$ cat src/rtl/vga_pkg.sv
// Shared VGA timing constants (640x480@60) and sync polarity encodings,
// reused by the timing generator and by downstream pixel generators.
package vga_pkg;

    localparam int H_ACTIVE_640 = 640;
    localparam int H_FRONT_640  = 16;
    localparam int H_SYNC_640   = 96;
    localparam int H_BACK_640   = 48;

    localparam int V_ACTIVE_480 = 480;
    localparam int V_FRONT_480  = 10;
    localparam int V_SYNC_480   = 2;
    localparam int V_BACK_480   = 33;

    localparam int CLK_DIV_DEF  = 4;
    localparam int CW_DEF       = 10;

    localparam logic SYNC_ACTIVE_LOW  = 1'b0;
    localparam logic SYNC_ACTIVE_HIGH = 1'b1;

endpackage

$ cat src/rtl/vga_timing_gen_div.sv
// Pixel clock-enable generator: one-clk tick every CLK_DIV enabled clk edges.
module pix_tick_div #(
    parameter int CLK_DIV = 4
) (
    input  logic clk,
    input  logic rst,
    input  logic en,
    output logic tick
);

    localparam int DW = (CLK_DIV > 1) ? $clog2(CLK_DIV) : 1;
    localparam logic [DW-1:0] DIV_LAST = DW'(CLK_DIV - 1);
    localparam logic [DW-1:0] DIV_ONE  = DW'(1);

    logic [DW-1:0] divCnt;

    if (CLK_DIV < 1) begin : gBadDiv
        $error("pix_tick_div: CLK_DIV must be >= 1");
    end

    if (CLK_DIV == 1) begin : gNoDiv
        assign divCnt = '0;
    end else begin : gDiv
        always_ff @(posedge clk or negedge rst) begin
            if (!rst) begin
                divCnt <= '0;
            end else if (en) begin
                divCnt <= (divCnt == DIV_LAST) ? '0 : divCnt + DIV_ONE;
            end
        end
    end

    // Gated by reset so a CLK_DIV=1 divider cannot strobe while held in reset.
    assign tick = rst & en & (divCnt == DIV_LAST);

endmodule

$ cat src/rtl/vga_timing_gen.sv
// VGA horizontal/vertical timing generator with registered, zero-skew
// sync and blanking outputs aligned to the p_x/p_y coordinates.
module vga_timing_gen
    import vga_pkg::*;
#(
    parameter int   H_ACTIVE = H_ACTIVE_640,
    parameter int   H_FRONT  = H_FRONT_640,
    parameter int   H_SYNC   = H_SYNC_640,
    parameter int   H_BACK   = H_BACK_640,
    parameter int   V_ACTIVE = V_ACTIVE_480,
    parameter int   V_FRONT  = V_FRONT_480,
    parameter int   V_SYNC   = V_SYNC_480,
    parameter int   V_BACK   = V_BACK_480,
    parameter int   CLK_DIV  = CLK_DIV_DEF,
    parameter logic HS_POL   = SYNC_ACTIVE_LOW,
    parameter logic VS_POL   = SYNC_ACTIVE_LOW,
    parameter int   CW       = CW_DEF
) (
    input  logic          clk,
    input  logic          rst,
    input  logic          en,
    output logic          p_tick,
    output logic          hsync,
    output logic          vsync,
    output logic          video_on,
    output logic [CW-1:0] p_x,
    output logic [CW-1:0] p_y,
    output logic          line_start,
    output logic          frame_start
);

    localparam int H_TOT = H_ACTIVE + H_FRONT + H_SYNC + H_BACK;
    localparam int V_TOT = V_ACTIVE + V_FRONT + V_SYNC + V_BACK;

    if ((H_TOT > (1 << CW)) || (V_TOT > (1 << CW))) begin : gCwTooSmall
        $error("vga_timing_gen: CW too narrow for H_TOT-1 / V_TOT-1");
    end

    localparam logic [CW-1:0] H_LAST   = CW'(H_TOT - 1);
    localparam logic [CW-1:0] V_LAST   = CW'(V_TOT - 1);
    localparam logic [CW-1:0] H_VIS    = CW'(H_ACTIVE);
    localparam logic [CW-1:0] V_VIS    = CW'(V_ACTIVE);
    localparam logic [CW-1:0] HS_FIRST = CW'(H_ACTIVE + H_FRONT);
    localparam logic [CW-1:0] HS_LAST  = CW'(H_ACTIVE + H_FRONT + H_SYNC - 1);
    localparam logic [CW-1:0] VS_FIRST = CW'(V_ACTIVE + V_FRONT);
    localparam logic [CW-1:0] VS_LAST  = CW'(V_ACTIVE + V_FRONT + V_SYNC - 1);
    localparam logic [CW-1:0] ONE      = CW'(1);

    function automatic logic hsyncOf(input logic [CW-1:0] x);
        return ((x >= HS_FIRST) && (x <= HS_LAST)) ? HS_POL : ~HS_POL;
    endfunction

    function automatic logic vsyncOf(input logic [CW-1:0] y);
        return ((y >= VS_FIRST) && (y <= VS_LAST)) ? VS_POL : ~VS_POL;
    endfunction

    function automatic logic visibleOf(input logic [CW-1:0] x, input logic [CW-1:0] y);
        return (x < H_VIS) && (y < V_VIS);
    endfunction

    pix_tick_div #(
        .CLK_DIV (CLK_DIV)
    ) uDiv (
        .clk  (clk),
        .rst  (rst),
        .en   (en),
        .tick (p_tick)
    );

    logic [CW-1:0] xNext;
    logic [CW-1:0] yNext;

    always_comb begin
        xNext = p_x + ONE;
        yNext = p_y;
        if (p_x == H_LAST) begin
            xNext = '0;
            yNext = (p_y == V_LAST) ? '0 : p_y + ONE;
        end
    end

    // Decode from next-count values so sync/blank land on the same edge as p_x/p_y.
    always_ff @(posedge clk or negedge rst) begin
        if (!rst) begin
            p_x      <= '0;
            p_y      <= '0;
            hsync    <= ~HS_POL;
            vsync    <= ~VS_POL;
            video_on <= 1'b1;
        end else if (p_tick) begin
            p_x      <= xNext;
            p_y      <= yNext;
            hsync    <= hsyncOf(xNext);
            vsync    <= vsyncOf(yNext);
            video_on <= visibleOf(xNext, yNext);
        end
    end

    assign line_start  = p_tick & (p_x == '0);
    assign frame_start = line_start & (p_y == '0);

endmodule

$ cat config.mk
export PLATFORM = asap7
export DESIGN_NAME = vga_timing_gen
export DESIGN_NICKNAME = d
export VERILOG_FILES = /design/src/rtl/vga_pkg.sv /design/src/rtl/vga_timing_gen_div.sv /design/src/rtl/vga_timing_gen.sv
export SDC_FILE = /design/constraint.sdc
export NUM_CORES = 1
export LEC_CHECK = 0
export ABC_AREA = 1
export BUFFER_PORTS_ARGS = -buffer_cell BUFx2_ASAP7_75t_R
export CAP_MARGIN = 30
export CORE_AREA = 1 1 10 10.2
export CORNER = TC
export DETAILED_ROUTE_END_ITERATION = 10
export DIE_AREA = 0 0 11 11.2
export PLACE_DENSITY = 0.7
export SETUP_SLACK_MARGIN = 10.0
export SYNTH_ARGS = -nofsm -noshare
export SYNTH_HDL_FRONTEND = slang
export SYNTH_SLANG_ARGS = --single-unit
$ cat constraint.sdc
# times in ps, capacitances in fF
create_clock -name clk -period 730 [get_ports clk]
set_clock_uncertainty 10 [all_clocks]
set_input_delay 73 -clock clk [delete_from_list [all_inputs] [get_ports clk]]
set_output_delay 73 -clock clk [all_outputs]
set_load 3 [all_outputs]
==> results of run 1 <==
-- through the flow --
| stage | utilization [%] | setup WS [ps] | power [mW] | cell area [sq um] |
|---|---|---|---|---|
| 2_1_floorplan | - | 425 | 0.200 | 32.5 |
| 3_3_place_gp | 44.4 | 305 | 0.221 | 35.5 |
| 3_5_place_dp | 44.4 | 304 | 0.222 | 35.5 |
| 4_1_cts | 44.8 | 304 | 0.240 | 35.8 |
| 5_1_grt | 44.8 | 286 | 0.248 | 35.8 |
| 6_report | 44.8 | 296 | 0.238 | 35.8 |
-- placed cells by master (no fill, tap or decap), types with 3 or more instances in the layout --
| cell type | n |
|---|---|
| AND2x2 | 4 |
| AND3x1 | 5 |
| AO21x1 | 14 |
| AOI21x1 | 16 |
| BUFx2 | 31 |
| DFFASRHQNx1 | 25 |
| INVx1 | 30 |
| INVx2 | 5 |
| NAND2x1 | 30 |
| NAND2x2 | 6 |
| NAND3x1 | 7 |
| NOR2x1 | 43 |
| NOR2x2 | 8 |
| NOR3x1 | 8 |
| OAI21x1 | 16 |
| OR3x1 | 3 |
| TIEHIx1 | 25 |
| XOR2x2 | 8 |
-- layer usage --
| metal | vias up | track usage, % | part of all wire [%] |
|---|---|---|---|
| M7 | - | 0 | 0 |
| M6 | 0 | 0 | 0 |
| M5 | 0 | 2.20 | 3.6 |
| M4 | 24 | 0.909 | 7.8 |
| M3 | 103 | 11.9 | 49 |
| M2 | 1172 | 13.6 | 40 |
| M1 | 845 | - | - |
-- where the power goes --
| group | total (mW) | internal, mW | switching, mW |
|---|---|---|---|
| Clock | 0.0181 | 0.00498 | 0.0131 |
| Sequential | 0.0855 | 0.0574 | 0.0282 |
| Combinational | 0.134 | 0.0538 | 0.0802 |
| Total | 0.238 | 0.116 | 0.122 |
-- area by class of cell --
| type | count | share of cell area, % |
|---|---|---|
| tie cells | 25 | 3.06 |
| clock inverters | 1 | 0.245 |
| multi-input cells | 176 | 53.5 |
| repair buffers | 29 | 5.95 |
| flip-flops and latches | 25 | 26.5 |
| clock buffers | 3 | 0.611 |
| inverters | 36 | 4.73 |
| well taps | 66 | 5.38 |
-- cells in the mapped netlist --
cell type / instances
INVx1: 30
NOR3x1: 8
BUFx6f: 1
NOR2x1: 43
NAND3x1: 7
AND5x1: 1
BUFx3: 4
NAND2x2: 6
XNOR2x2: 2
NAND2x1: 30
OR3x1: 3
AND3x1: 5
OAI21x1: 16
AND2x2: 4
AO21x1: 14
NOR2x2: 8
AOI211x1: 1
DFFASRHQNx1: 25
BUFx2: 8
AOI21x1: 16
AND4x1: 2
OA21x2: 2
TIEHIx1: 1
INVx4: 1
INVx2: 5
XOR2x2: 8
-- path summary, 6_finish.rpt --
check,start,endpoint,slack [ps],depth (start not counted)
worst max-delay path,rst,frame_start,296,6
worst min-delay path,rst,p_y[7],19,1
worst max register to register,uDiv.divCnt[0],video_on,393,7
worst min register to register,vsync,vsync,58,3
max in group asynchronous,rst,hsync,627,1
min in group clk,en,uDiv.divCnt[0],32,2
-- sequential cells by signal (all words and copies together) (netlist names) --
signal	cells
p_x	10
vsync	1
video_on	1
p_y	10
hsync	1
uDiv.divCnt	2
-- logic make-up (layout without fill, tap and decap cells) --
family	after synthesis	after routing	share of synthesized area [%]
DFF	25	25	30.1
buffers and inverters	49	69	8.81
other	1	25	0.139
AOI/OAI and AO/OA	49	49	17.0
and+or+nand+nor	117	117	38.8
xor gates and xnor gates	10	10	5.10
==> reports/metrics.cfg, run 1 <==
[placement]
port_buffers = 28
place_inst = 357
dp_hpwl_um = 472
gp_congestion = 0.582

[layout]
multi_input_area_sq_um = 19.1
instances_no_fill = 361
syn2layout_area_growth_pct = 13.8
fillers = 450
nets = 299
antenna_cells = 0
layout-drive-gt1-share_pct = 23.4
seq_area_sq_um = 9.48

[timing]
fin_hold_ws_ps = 18.9
setup_violations = 0
tns_ps = 0
period_share_pct = 59.4
finalHoldViolCount = 0
worst_pin_slew_ps = 122
max_freq_ghz = 2.30
relSlewSlack_pct = 62.0
rsz0062_at_grt = false
period_needed_ps = 434
drv_slew = 0

[logic_synthesis]
syn_area_sq_um = 31.4
synth_area_leaders = DFFASRHQNx1 30%, NOR2x1 12%, NAND2x1 8.3%, AOI21x1 5.9%, OAI21x1 5.9%
yosys.area.top_type = DFFASRHQNx1
ys_types = 26
ys_ff_latch = 25
ys_seq_area_share_pct = 30.1
netlist_instances = 251
avgSynthCellArea_sq_um = 0.125
synth_top_area_share_pct = 30.1
ys_warn_count = 1

[setup_path]
cpMaxStageDelayCell = AND5x1
critPathKind = input port to output port
crit_buf_inv = 3
endpoint_kind = output port
crit_chain = BUFx2 > AND3x1 > BUFx3 > AND5x1 > AND3x1 > BUFx2
startpoint_type = input port
required_ps = 647
crit_fanout = 32
path_delay_family = buffers and inverters
slowest_delay_ps = 57
arrival_ps = 351

[floorplan]
fp-row-count = 33
ioPinCount = 29
coreArea_sq_um = 79.9
initial_core_util_pct = 39.4
die_x_um = 11
die_h_um = 11.2
die_area_sq_um = 123

[global_routing]
track_usage_pct = 5.88
grt_pass1_vias = 1981
grt_overflow = 0
grt_pass1_wl_um = 925
grt_start_max_net_pins = 33

[route]
wl_m3_um = 281
dr.pass1.iters = 3
m2_length_um = 230
wl_per_cell_um = 1.60
route.detailed.drc = 0
drt_iter0_drc = 40
num_vias = 2144
wirelength_um = 578
vias_per_cell = 5.94
route.m4.wl_um = 45
final_antenna_net_count = 0

[power_and_ir_drop]
power.density_nw_per_um2 = 6650
irDropWorstVdd_v = 0.00125
p_leak_nw = 23.3

[cts]
cts_root_buffer = BUFx2
cts_resized = 0
cts.reportedPaths.clkPinSlew_ps = 44
post-cts-setup-buffers = 0
cts_buffers = 3
clock_path_buffers = 2
cts-hold-fix-buffers = 0
htreeDepth = 1
clk_latency_ps = 53
cts_tree = built
clock-sinks = 25

[status]
status = completed

[flow_run]
drv_cap = 0

[worst_hold_path]
min_path_type = input port to asynchronous set/reset pin

(Power assumes the default switching activity.)
==> inputs of run 2 (changes only) <==
--- a/config.mk
+++ b/config.mk
@@ -12,7 +12,7 @@
 export CORNER = TC
 export DETAILED_ROUTE_END_ITERATION = 10
 export DIE_AREA = 0 0 11 11.2
-export PLACE_DENSITY = 0.7
+export PLACE_DENSITY = 0.72
 export SETUP_SLACK_MARGIN = 10.0
 export SYNTH_ARGS = -nofsm -noshare
 export SYNTH_HDL_FRONTEND = slang
==> constraint.sdc (replaced) <==
# times in ps, capacitances in fF
create_clock -name clk -period 370 [get_ports clk]
set_clock_uncertainty 10 [all_clocks]
set_input_delay 37 -clock clk [delete_from_list [all_inputs] [get_ports clk]]
set_output_delay 37 -clock clk [all_outputs]
set_load 3 [all_outputs]
==> reports/metrics.cfg, run 2 (synthesized netlist as in run 1, its figures left out) <==
[cts]
cts.reportedPaths.clkPinSlew_ps = 46  ; +2 ps
clock_path_buffers = 2  ; unchanged
htreeDepth = 1  ; unchanged
cts_tree = built
clk_latency_ps = 52  ; about the same
cts_root_buffer = BUFx2
clock-sinks = 25  ; unchanged
cts_buffers = 3  ; unchanged
cts_resized = 0  ; unchanged

[timing]
relSlewSlack_pct = 69.7  ; +7.7 points
period_share_pct = 93.6
worst_pin_slew_ps = 97.0  ; -24.6 ps
fin_hold_ws_ps = 7.23  ; -11.7 ps
drv_slew = 0  ; unchanged
period_needed_ps = 346
max_freq_ghz = 2.89
tns_ps = 0  ; unchanged
setup_violations = 0  ; unchanged
rsz0062_at_grt = false
finalHoldViolCount = 0  ; unchanged

[setup_path]
rr_startpoint = p_x[2]
arrival_ps = 299  ; -52 ps
startpoint_type = flip-flop
reg2reg_depth = 8  ; +1
required_ps = 323  ; -324 ps
slowest_delay_ps = 80  ; +23 ps
critPathKind = flip-flop to output port
setup.worst_path.start = uDiv.divCnt[0]
endpoint_kind = output port
crit_fanout = 28  ; -13%
cpMaxStageDelayCell = DFFASRHQNx1
crit_chain = NOR2x1 > AND3x1 > BUFx3 > BUFx2

[placement]
gp_congestion = 0.564  ; -3.1%
dp_hpwl_um = 481  ; +1.8%
port_buffers = 28  ; unchanged
place_area_sq_um = 35.5  ; +0.25%

[power_and_ir_drop]
swShare_pct = 50.1  ; -1.1 points
power.density_nw_per_um2 = 13300  ; +100%
irDropWorstVdd_v = 0.00289  ; +130%
comb_power_share_pct = 55.2  ; -1.2 points
intPower_uw = 239  ; +110%
power.switching_uw = 240  ; +97%
p_seq_share_pct = 35.3  ; -0.7 points
pwr-share-clk_pct = 9.5  ; +1.9 points
p_leak_nw = 23.7  ; +1.9%

[global_routing]
grt_pass1_wl_um = 992  ; +7.2%
grt_pass1_vias = 2067  ; +4.3%
track_usage_pct = 6.25  ; +0.37 points
grt_start_max_net_pins = 29  ; -12%
grt_overflow = 0  ; unchanged

[route]
wl_per_cell_um = 1.66  ; +3.6%
vias_per_cell = 6.07  ; +2.2%
route.detailed.drc = 0  ; unchanged
dr.pass1.iters = 2  ; -1
drt_iter0_drc = 52  ; +30%
final_antenna_net_count = 0  ; unchanged
wirelength_um = 604  ; +4.5%
num_vias = 2210  ; +3.1%

[floorplan]
ioPinCount = 29  ; unchanged
coreArea_sq_um = 79.9  ; unchanged
fp-row-count = 33  ; unchanged
die_area_sq_um = 123  ; unchanged
die_x_um = 11  ; unchanged
die_h_um = 11.2  ; unchanged
initial_core_util_pct = 39.4  ; unchanged

[layout]
nets = 302  ; +1.0%
largestRegisters = p_x (10), p_y (10), uDiv.divCnt (2)
final_common_cell = NOR2x1
antenna_cells = 0  ; unchanged
syn2layout_area_growth_pct = 14.9
layout-drive-gt1-share_pct = 24.2  ; +0.77 points
layout_common_cells = 43 x NOR2x1, 33 x BUFx2, 30 x INVx1, 30 x NAND2x1
stdcell_area_sq_um = 36.1  ; +0.98%

[flow_run]
drv_cap = 0  ; unchanged

[status]
status = completed

[worst_hold_path]
min_path_type = input port to asynchronous set/reset pin

[run 2: changes by cell type in the layout (fill, tap and decap cells not counted), sizes merged]
cell / delta
INV: -1
BUF: +4
[run 2: routing by layer]
metal	GRT usage [%]	routed length, um	up-vias
M1	-	-	851
M2	14.5	234	1221
M3	12.7	294	115
M4	0.909	51	23
M5	2.20	24	0
M6	0	0	0
M7	0	0	-
[run 2: worst paths after layout]
check	end	slack [ps]
setup / recovery	p_tick	24
hold / removal	p_y[8]	7
setup reg to reg	vsync	48
hold reg to reg	vsync	59
max in group asynchronous	hsync	286
min in group clk	uDiv.divCnt[0]	14
[run 2: through the flow]
step	total power, mW	utilization [%]	cells	setup slack, ps
finish	0.480	45.2	364	23.8
global route	0.499	45.2	364	10.1
CTS	0.482	45.2	364	20.6
detailed placement	0.438	44.5	358	46.6
global placement	0.436	44.5	358	52.8
floorplan	0.395	-	275	72.2
[run 2: worst max-delay path, delay by kind of cell (launching register included)]
kind,cells,cell delay (ps)
buffers and inverters,2,101
flip-flops,1,80
AND/OR/NAND/NOR,2,60
[run 2: layout make-up]
class                           count  area (sq um)
Clock buffer                        4         0.423
Fill cell                         427          43.8
Inverter                           36          1.69
Multi-Input combinational cell    176          19.1
Sequential cell                    25          9.48
Tap cell                           66          1.92
Tie cell                           25          1.09
Timing Repair Buffer               32          2.36
[run 2: power by group through the flow]
stage               logic [mW]  clock network [mW]  registers (mW)
detailed placement       0.266                   0           0.172
CTS                      0.267              0.0464           0.169
finish                   0.265              0.0455           0.169
global route             0.278              0.0485           0.172
floorplan                0.248                   0           0.147
global placement         0.265                   0           0.171
[run 2: what timing repair did]
item | CTS | global route
hold endpoints to repair | 23 | 0
hold buffers | 2 | 0
setup buffers | 0 | 0
==> inputs of run 3 (changes only) <==
--- a/config.mk
+++ b/config.mk
@@ -10,9 +10,11 @@
 export CAP_MARGIN = 30
 export CORE_AREA = 1 1 10 10.2
 export CORNER = TC
+export CTS_BUF_LIST = BUFx16f_ASAP7_75t_R
 export DETAILED_ROUTE_END_ITERATION = 10
 export DIE_AREA = 0 0 11 11.2
 export PLACE_DENSITY = 0.72
+export RECOVER_POWER = 100
 export SETUP_SLACK_MARGIN = 10.0
 export SYNTH_ARGS = -nofsm -noshare
 export SYNTH_HDL_FRONTEND = slang
==> reports/metrics.cfg, run 3 (synthesized netlist as in run 1, its figures left out) <==
[worst_hold_path]
min_path_type = input port to flip-flop
hold_start = en
worst_hold_path.endpoint = uDiv.divCnt[0]
hold_depth = 2

[layout]
final_common_cell = NOR2x1
layout-drive-gt1-share_pct = 20.3  ; -3.9 points
stdcell_area_sq_um = 36.2  ; +0.20%
antenna_cells = 0  ; unchanged
largestRegisters = p_x (10), p_y (10), uDiv.divCnt (2)
nets = 300  ; -0.66%
layout_common_cells = 45 x NOR2x1, 35 x INVx1, 33 x NAND2x1
instances_no_fill = 362  ; -0.55%
syn2layout_area_growth_pct = 15.1
fin_util_pct = 45.3  ; +0.091 points

[global_routing]
globalRoutem2Util_pct = 14.6  ; +0.089 points
grtUsagem3_pct = 13.1  ; +0.38 points
grt_pass1_wl_mm = 1.00  ; +1.2%
track_usage_pct = 6.35  ; +0.092 points
grt_busiest_layer = M2
grt_start_max_net_pins = 29  ; unchanged
grt_overflow = 0  ; unchanged
use_m4_pct = 0.812  ; -0.097 points
grt_pass1_vias = 2068  ; +0.048%

[floorplan]
die_x_um = 11  ; unchanged
coreArea_sq_um = 79.9  ; unchanged
ioPinCount = 29  ; unchanged
initial_core_util_pct = 39.4  ; unchanged
die_h_um = 11.2  ; unchanged
fp-row-count = 33  ; unchanged
die_area_sq_um = 123  ; unchanged

[timing]
worst_pin_slew_ps = 121  ; +24.4 ps
rsz0062_at_grt = false
tns_ps = 0  ; unchanged
worst_slack_ps = 33.3  ; +9.50 ps
setup_violations = 0  ; unchanged
period_needed_ps = 337  ; -9.50 ps
period_share_pct = 91.0  ; -2.6 points
max_freq_ghz = 2.97  ; +2.8%
drv_slew = 0  ; unchanged
relSlewSlack_pct = 62.1  ; -7.6 points
finalHoldViolCount = 0  ; unchanged
fin_hold_ws_ps = 20.2  ; +12.9 ps

[cts]
post-cts-setup-buffers = 0  ; unchanged
htreeDepth = 1  ; unchanged
cts.reportedPaths.clkPinSlew_ps = 12  ; -34 ps
cts_buffers = 3  ; unchanged
cts_root_buffer = BUFx16f
cts_tree = built
clock-sinks = 25  ; unchanged
cts_resized = 0  ; unchanged
clock_path_buffers = 2  ; unchanged
clk_latency_ps = 37  ; -15 ps
cts-hold-fix-buffers = 0  ; -2

[setup_path]
startpoint_type = flip-flop
reg2reg_to = hsync
endpoint_kind = flip-flop
cpMaxStageDelayCell = DFFASRHQNx1
reg2reg_depth = 10  ; +2
crit_buf_inv = 1  ; -1
crit_fanout = 8  ; -71%
crit_chain = NOR2x2 > NAND2x2 > NOR2x1 > NAND2x1 > OAI21x1 > NOR2x2 > INVx1 > AOI21x1 > NOR2x1 > AOI21x1
critPathKind = flip-flop to flip-flop
rr_startpoint = p_x[2]
worst-r2r-setup-slack_ps = 33  ; -14 ps
path_delay_family = simple AND/OR/NAND/NOR gates
slowest_delay_ps = 80  ; about the same
required_ps = 380  ; +57 ps
arrival_ps = 346  ; +47 ps

[power_and_ir_drop]
power.density_nw_per_um2 = 14300  ; +8.0%
irDropWorstVdd_v = 0.00325  ; +12%
p_leak_nw = 24.2  ; +1.9%
power.total_uw = 519  ; +8.3%

[route]
wl_m3_um = 305  ; +3.7%
m2_length_um = 233  ; -0.43%
wl_per_cell_um = 1.70  ; +2.6%
final_antenna_net_count = 0  ; unchanged
num_vias = 2223  ; +0.59%
route.m4.wl_um = 52  ; +2.0%
vias_per_cell = 6.14  ; +1.1%
route.detailed.drc = 0  ; unchanged
drt_iter0_drc = 67  ; +29%
wirelength_um = 616  ; +2.0%
dr.pass1.iters = 3  ; +1

[status]
status = completed

[placement]
port_buffers = 28  ; unchanged
place_inst = 358  ; unchanged
pre_cts_slack_ps = 46.6  ; unchanged
dp_hpwl_um = 481  ; unchanged
gp_congestion = 0.564  ; unchanged
place_area_sq_um = 35.5  ; unchanged

[flow_run]
drv_cap = 0  ; unchanged

==> run 3: changes by cell type in the layout (fill, tap and decap cells not counted), moves of 2 or more <==
cell / previous run / this run
NOR2x1: 43 / 45
BUFx2: 33 / 29
INVx2: 5 / 1
NAND2x1: 30 / 33
BUFx16f: 0 / 3
NOR2x2: 8 / 6
INVx1: 30 / 35
NAND2x2: 6 / 3
==> run 3: worst max path at each step <==
stage / slack (ps) / start / cells after the start / endpoint
global placement: 53 / p_x[2] / 10 / hsync
global route: 18 / p_x[2] / 10 / hsync
detailed placement: 47 / p_x[2] / 10 / hsync
finish: 33 / p_x[2] / 10 / hsync
CTS: 44 / uDiv.divCnt[0] / 4 / p_tick
floorplan: 72 / p_x[2] / 8 / vsync
==> run 3: report_power, final <==
group / switching, mW / internal, mW / total (mW)
clock: 0.0304 / 0.0570 / 0.0873
combinational: 0.157 / 0.105 / 0.262
sequential: 0.0547 / 0.115 / 0.169
total: 0.242 / 0.277 / 0.519
==> run 3: layout make-up <==
cell class                 count  area (sq um)
timing repair buffer          30          2.20
sequential                    25          9.48
inverter                      36          1.62
tie                           25          1.09
tap                           66          1.92
clock inverter                 1        0.0583
clock buffer                   3         0.962
fill                         429          43.7
multi-input combinational    176          18.9
==> run 3: layer usage <==
layer  up-vias  part of all wire, %
M5           0                  3.7
M2        1231                   38
M7           -                    0
M6           0                    0
M1         847                    -
M3         122                   50
M4          23                  8.4
